[src/rtl/cond_logic.sv]
// rtl/cond_logic.sv - ARM condition evaluation, flag register and write-strobe gating
module cond_logic #(
    parameter logic NEVER_CODE_EXEC = 1'b0
) (
    input  logic       clk,
    input  logic       reset,
    input  logic [3:0] Cond,
    input  logic [3:0] ALUFlags,
    input  logic [1:0] FlagW,
    input  logic       PCS,
    input  logic       RegW,
    input  logic       MemW,
    input  logic       NoWrite,
    output logic       PCSrc,
    output logic       RegWrite,
    output logic       MemWrite,
    output logic       CondEx,
    output logic       CondExDelayed,
    output logic [3:0] Flags
);

    logic [3:0] flags_q, flags_d;
    logic       cond_ex_delayed_q, cond_ex_delayed_d;
    logic       cond_ex;
    logic       n_f, z_f, c_f, v_f;

    assign {n_f, z_f, c_f, v_f} = flags_q;

    // Decode the condition field against the stored (not incoming) flags
    always_comb begin
        cond_ex = 1'b0;
        unique case (Cond)
            4'b0000: cond_ex = z_f;
            4'b0001: cond_ex = ~z_f;
            4'b0010: cond_ex = c_f;
            4'b0011: cond_ex = ~c_f;
            4'b0100: cond_ex = n_f;
            4'b0101: cond_ex = ~n_f;
            4'b0110: cond_ex = v_f;
            4'b0111: cond_ex = ~v_f;
            4'b1000: cond_ex = c_f & ~z_f;
            4'b1001: cond_ex = ~(c_f & ~z_f);
            4'b1010: cond_ex = (n_f == v_f);
            4'b1011: cond_ex = (n_f != v_f);
            4'b1100: cond_ex = ~z_f & (n_f == v_f);
            4'b1101: cond_ex = z_f | (n_f != v_f);
            4'b1110: cond_ex = 1'b1;
            default: cond_ex = NEVER_CODE_EXEC;
        endcase
    end

    // Next-state: each flag half is written only when requested and the condition holds
    always_comb begin
        flags_d           = flags_q;
        cond_ex_delayed_d = cond_ex;
        if (FlagW[1] && cond_ex) flags_d[3:2] = ALUFlags[3:2];
        if (FlagW[0] && cond_ex) flags_d[1:0] = ALUFlags[1:0];
    end

    // Flag register and delayed condition, cleared asynchronously
    always_ff @(posedge clk or posedge reset) begin
        if (reset) begin
            flags_q           <= 4'b0000;
            cond_ex_delayed_q <= 1'b0;
        end else begin
            flags_q           <= flags_d;
            cond_ex_delayed_q <= cond_ex_delayed_d;
        end
    end

    assign CondEx        = cond_ex;
    assign CondExDelayed = cond_ex_delayed_q;
    assign Flags         = flags_q;
    assign PCSrc         = PCS & cond_ex;
    assign RegWrite      = RegW & cond_ex & ~NoWrite;
    assign MemWrite      = MemW & cond_ex;

endmodule

[config.mk]
export PLATFORM = ihp-sg13g2
export DESIGN_NAME = cond_logic
export DESIGN_NICKNAME = d
export VERILOG_FILES = /design/src/rtl/cond_logic.sv
export SDC_FILE = /design/constraint.sdc
export NUM_CORES = 1
export LEC_CHECK = 0
export ABC_AREA = 0
export BUFFER_PORTS_ARGS = -buffer_cell sg13g2_buf_2
export CAP_MARGIN = 10
export CORE_AREA = 20 20 83 86
export CTS_BUF_LIST = sg13g2_buf_4
export CTS_CLUSTER_DIAMETER = 150
export DETAILED_ROUTE_END_ITERATION = 7
export DIE_AREA = 0 0 103 106
export HOLD_SLACK_MARGIN = 0.08
export PLACE_DENSITY = 0.35
export SYNTH_ARGS = -nofsm -noshare
export SYNTH_HDL_FRONTEND = slang
export SYNTH_SLANG_ARGS = --single-unit
[constraint.sdc]
create_clock -name clk -period 1.3 [get_ports clk]
set_input_delay 0.26 -clock clk [delete_from_list [all_inputs] [get_ports clk]]
set_output_delay 0.26 -clock clk [all_outputs]
set_load 0.01 [all_outputs]
==> results by group, run 1 <==
Status
  – Status: finished with violations
  – Failing checks: negative setup slack

Synth
  – Ys Warns: 1
  – Syn Inst Count: 34
  – Syn_nets: 50
  – Avg Cell Area, Syn: 17.4 um^2
  – #FFs+latches synth: 5
  – Post-Syn Area: 591 um^2
  – Distinct cell type count after synthesis: 14
  – Share of the yosys chip area belonging to registers: 41.4%

Timing
  – RSZ-0062 raised after global routing: yes
  – Slew of the pin with the lowest slew margin: 188 ps
  – Final worst path period share: 108%
  – Max frequency: 709 MHz
  – Max-slew violations: 0
  – Fin Clk Skew: 0.273 ps
  – Post-layout min period: 1410 ps
  – Rel. slew slack: 92.5%
  – Count of final hold-check violations: 0
  – Final setup fails: 4
  – Setup ws final: -110 ps
  – Max-fanout violation count: 0

Worst setup path
  – WP data arrival: 1150 ps
  – CP startpoint kind: register
  – Worst EP required: 1040 ps
  – Crit Reg-Reg Startpoint: Flags[3]
  – Worst setup EP type: primary output
  – Critical Path Start: Flags[3]
  – CP Class: reg -> out
  – Critical Path Fanout Max: 5
  – Register-to-Register Path Depth: 6

Detailed routing
  – Antenna viol nets, final: 0
  – Initial DRC Count: 5
  – Drt wl/cell: 24.0 um
  – DRC Markers: 0
  – DR vias: 315
  – Routed wire length: 1.61 mm
  – First-pass DRT Iterations: 2
  – Vias per cell: 4.70

Global route
  – Initial antenna violation count: 0
  – GRT Total Usage: 2.21%
  – First-pass GRT wire length: 2.46 mm
  – Vias in the first global route: 370
  – Grt ovf: 0
  – Largest net degree at the start of global routing: 6

CTS
  – CTS Hold Buffers Added: 0
  – Maximum root-to-sink buffer count: 2
  – H-tree depth: 1
  – Num CTS Buffers: 3
  – # clock sinks: 5
  – Worst-path clk slew: 30 ps
  – Worst skew pair latency: 150 ps
  – Clk root buf: buf_4
  – CTS tree: done

Final layout
  – Layout cell share with drive strength beyond 1: 53.7%
  – Final Cell Area: 918 um^2
  – Fillers: 281
  – Area Growth Syn to Fin: 55.2%
  – N_diodes: 0
  – Final net count: 84

Floorplan
  – Starting density of the core: 15.7%
  – Number of I/O pins: 25
  – Core Region: 3770 um^2
  – Die height: 106 um
  – FP Rows: 16
  – Die ar.: 10,900 um^2
  – Die W: 103 um
  – Tapcells: 0

Placed design
  – Placed cell areas: 835 um^2
  – Post-place setup slack: -157 ps
  – Port bufs: 24
  – RePlAce Congestion: 0.479

Pwr
  – Flop pwr share: 42.5%
  – Net Sw Frac: 24.6%
  – Leakage: 181 nW
  – Combinational fraction of design power: 41.4%
  – Peak supply drop: 7.97 mV
  – Clock share of power: 16.1%
  – Net Sw Power: 0.192 mW
  – Power Dens Cells: 849 nW/um^2
  – Internal power: 0.588 mW

Hold path
  – Hold Path Origin: ALUFlags[0]
  – Hold depth: 2
  – Worst Hold Class: in -> reg

Job
  – Max cap viols: 0
## critical path, stage by stage (launching register included)
cell and delay [ps]:
dfrbpq_2 180, buf_2 80, mux2_2 130, a221oi_1 190, xnor2_1 130, buf_2 110, and2_1 80, buf_2 80
## state kept, by name, summed over array words and instances (netlist names)
signal and flops:
CondExDelayed 1, Flags 4
## power by group through the flow
| stage | clock (mW) | sequential (mW) | combinational (mW) |
|---|---|---|---|
| final | 0.126 | 0.331 | 0.323 |
| after global routing | 0.139 | 0.339 | 0.355 |
| after global placement | 0 | 0.328 | 0.300 |
| after floorplan | 0 | 0.341 | 0.138 |
| after detailed placement | 0 | 0.328 | 0.298 |
| after CTS | 0.129 | 0.327 | 0.338 |
## per-stage QoR
stage / power [mW] / hold slack, ps / util [%] / setup TNS, ps / cells
3_5_place_dp: 0.626 / 347 / 22.1 / -791 / 61
6_report: 0.780 / 300 / 24.3 / -427 / 67
2_1_floorplan: 0.479 / 346 / - / -54.5 / 34
4_1_cts: 0.794 / 297 / 24.4 / -594 / 68
5_1_grt: 0.834 / 297 / 24.3 / -927 / 67
3_3_place_gp: 0.628 / 346 / 22.1 / -631 / 61
## metal layers
layer	wire length [um]	track usage [%]	up-vias	share of wire, %
Metal3	750	3.42	0	47
Metal5	0	0	-	0
Metal1	-	-	184	-
Metal2	856	5.75	131	53
Metal4	0	0	0	0
## layout make-up
type	instances	area [um^2]	share of cell area (%)
clock buffer	3	43.5	4.74
sequential	5	249	27.1
timing repair buffer	29	274	29.8
inverter	3	16.3	1.78
clock inverter	1	5.44	0.593
multi-input combinational	26	330	36.0
## Yosys cell counts
| library cell | number | area [um^2] |
|---|---|---|
| dfrbpq_1 | 5 | 245 |
| and2_1 | 4 | 36.3 |
| mux2_1 | 4 | 72.6 |
| mux2_2 | 4 | 79.8 |
| inv_1 | 3 | 16.3 |
| nand2_1 | 2 | 14.5 |
| nand2b_1 | 2 | 18.1 |
| nor2_1 | 2 | 14.5 |
| nor2b_1 | 2 | 18.1 |
| xor2_1 | 2 | 29.0 |
| a21oi_1 | 1 | 9.07 |
| a221oi_1 | 1 | 14.5 |
| o21ai_1 | 1 | 9.07 |
| xnor2_1 | 1 | 14.5 |
## kinds of logic (layout without fill, tap and decap cells)
logic type                count (synthesis)  after routing  synth area share (%)
and+or+nand+nor                          12             12                  17.2
AOI/OAI and AO/OA                         3              3                  5.52
buffers and inverters                     3             36                  2.76
DFF                                       5              5                  41.4
xor gates and xnor gates                  3              3                  7.36
muxes                                     8              8                  25.8
## cells in the final DEF (no fill, tap or decap)
| master | n |
|---|---|
| a21oi_1 | 1 |
| buf_1 | 2 |
| and2_1 | 4 |
| nand2_1 | 2 |
| buf_2 | 26 |
| nand2b_1 | 2 |
| mux2_2 | 4 |
| xnor2_1 | 1 |
| buf_8 | 1 |
| xor2_1 | 2 |
| o21ai_1 | 1 |
| nor2b_1 | 2 |
| mux2_1 | 4 |
| dfrbpq_2 | 2 |
| buf_4 | 3 |
| a221oi_1 | 1 |
| inv_1 | 4 |
| dfrbpq_1 | 3 |
| nor2_1 | 2 |
## worst paths after layout
| path | to | slack [ps] |
|---|---|---|
| setup / recovery | MemWrite | -110 |
| hold / removal | Flags[0] | 300 |
| setup reg to reg | Flags[3] | 120 |
| hold reg to reg | Flags[1] | 360 |
| max in group asynchronous | Flags[1] | 870 |
| min in group asynchronous | Flags[3] | 410 |
## repair_timing
action	CTS	global route
pin swaps	2	0
gates resized for setup	1	2
endpoints found under the setup margin	4	8
setup buffers	3	0
No activity file was read; power rests on OpenSTA's default activity.
==> run 2: changes to the inputs <==
--- a/config.mk
+++ b/config.mk
@@ -14,7 +14,8 @@
 export DETAILED_ROUTE_END_ITERATION = 7
 export DIE_AREA = 0 0 103 106
 export HOLD_SLACK_MARGIN = 0.08
-export PLACE_DENSITY = 0.35
+export PLACE_DENSITY = 0.43
+export SLEW_MARGIN = 20
 export SYNTH_ARGS = -nofsm -noshare
 export SYNTH_HDL_FRONTEND = slang
 export SYNTH_SLANG_ARGS = --single-unit
==> results by group, run 2 (same netlist as run 1, synthesis figures left out) <==
Status
  – Status: finished with violations
  – Failing checks: negative setup slack

Detailed routing
  – Initial DRC Count: 4
  – Routed wire length: 1.64 mm
  – WL Metal3: 883 um
  – DRC Markers: 0
  – DR vias: 321
  – Metal4 wire len: 0 um
  – Top routing layer in use: Metal3
  – WL Metal2: 751 um
  – First-pass DRT Iterations: 2
  – Drt wl/cell: 23.7 um
  – Antenna viol nets, final: 0
  – Vias per cell: 4.65

Global route
  – Largest net degree at the start of global routing: 6
  – GRT Total Usage: 2.22%
  – First-pass GRT wire length: 2.42 mm
  – Vias in the first global route: 379
  – Grt ovf: 0
  – Initial antenna violation count: 0

Job
  – Max cap viols: 0

Floorplan
  – Die W: 103 um
  – Tapcells: 0
  – Core Region: 3770 um^2
  – Die ar.: 10,900 um^2
  – FP Rows: 16
  – Number of I/O pins: 25
  – Die height: 106 um
  – Starting density of the core: 15.7%

Timing
  – Final setup fails: 4
  – Slew of the pin with the lowest slew margin: 198 ps
  – Setup ws final: -120 ps
  – Hold WS: 300 ps
  – Max-fanout violation count: 0
  – Rel. slew slack: 92.1%
  – Max frequency: 704 MHz
  – RSZ-0062 raised after global routing: yes
  – Fin Clk Skew: 0.364 ps
  – Final worst path period share: 109%
  – Count of final hold-check violations: 0
  – Post-layout min period: 1420 ps
  – Max-slew violations: 0

Worst setup path
  – CP startpoint kind: register
  – Cell mode on critical path: buf_2
  – Critical-path cell list: buf_2 > mux2_2 > a221oi_1 > xnor2_1 > and2_1 > buf_2
  – Critical Path Fanout Max: 5
  – CP max stage delay: 200 ps
  – Critical path's slowest cell: xnor2_1
  – Worst setup EP type: primary output
  – WP data arrival: 1160 ps
  – CP Class: reg -> out
  – Worst EP required: 1040 ps

Placed design
  – RePlAce Congestion: 0.541
  – Post-Place Cells: 63
  – DP HPWL: 1.43 mm
  – Port bufs: 24

Pwr
  – Peak supply drop: 3.86 mV
  – Leakage: 183 nW
  – Power Dens Cells: 839 nW/um^2

Final layout
  – N_diodes: 0
  – Most frequent cells in the layout: buf_2, buf_1
  – Final net count: 86
  – Area Growth Syn to Fin: 54.9%
  – Layout cell share with drive strength beyond 1: 50.7%
  – Util after Layout: 24.3%
  – Commonest non-fill, non-tap cell in the layout: buf_2
  – Post-route insts no fill: 69
  – Max reg flops: 4

CTS
  – H-tree depth: 1
  – CTS Hold Buffers Added: 0
  – Worst-path clk slew: 30 ps
  – Num CTS Buffers: 3
  – Worst skew pair latency: 150 ps
  – CTS tree: done
  – Clk root buf: buf_4
  – Maximum root-to-sink buffer count: 2
  – # clock sinks: 5

Hold path
  – Worst Hold Class: in -> reg
==> run 2: cell types whose count changed in the layout (fill, tap and decap cells not counted), sizes merged <==
cell,delta
buf,+2
==> run 2: power by group <==
part	switching, mW	internal (mW)
Sequential	0.0295	0.304
Clock	0.0398	0.0862
Combinational	0.125	0.185
==> run 2: metal layers <==
layer	GRT usage [%]	vias up
Metal2	4.46	135
Metal5	0	-
Metal3	4.38	0
Metal4	0	0
Metal1	-	186
==> run 2: final timing paths <==
path                                  start  depth (start not counted)  slack (ps)  endpoint
worst max-delay path               Flags[0]                          6        -120  MemWrite
worst min-delay path            ALUFlags[1]                          2         300  Flags[1]
worst max register to register     Flags[0]                          6         120  Flags[0]
worst min register to register     Flags[1]                          1         340  Flags[1]
max in group asynchronous             reset                          2         870  Flags[2]
min in group asynchronous             reset                          2         410  Flags[3]
==> run 2: final cells by class <==
| cell class | instances | area [um^2] |
|---|---|---|
| fillers | 272 | 2860 |
| multi-input cells | 26 | 330 |
| repair buffers | 31 | 270 |
| flip-flops and latches | 5 | 250 |
| clock buffers | 3 | 43.5 |
| inverters | 3 | 16.3 |
| clock inverters | 1 | 5.44 |
==> run 2: critical path, delay by kind of cell (launching register included) <==
family	cells	cell delay (ps)
flip-flops	1	190
AND/OR/NAND/NOR	1	130
buffers and inverters	2	160
XOR/XNOR	1	200
AO/OA/AOI/OAI	1	190
multiplexers	1	130
==> run 2: what timing repair did <==
| action | CTS | global route |
|---|---|---|
| gates resized for setup | 0 | 3 |
| setup endpoints to repair | 4 | 8 |
| pin swaps | 2 | 2 |
| setup buffers | 1 | 2 |
==> run 2: through the flow <==
stage | total power, mW | worst slack (ps) | cell area [um^2] | TNS [ps]
2_1_floorplan | 0.479 | -18.2 | 591 | -54.5
3_3_place_gp | 0.636 | -104 | 847 | -462
3_5_place_dp | 0.633 | -137 | 847 | -650
4_1_cts | 0.768 | -157 | 904 | -550
5_1_grt | 0.820 | -215 | 916 | -831
6_report | 0.769 | -120 | 916 | -455
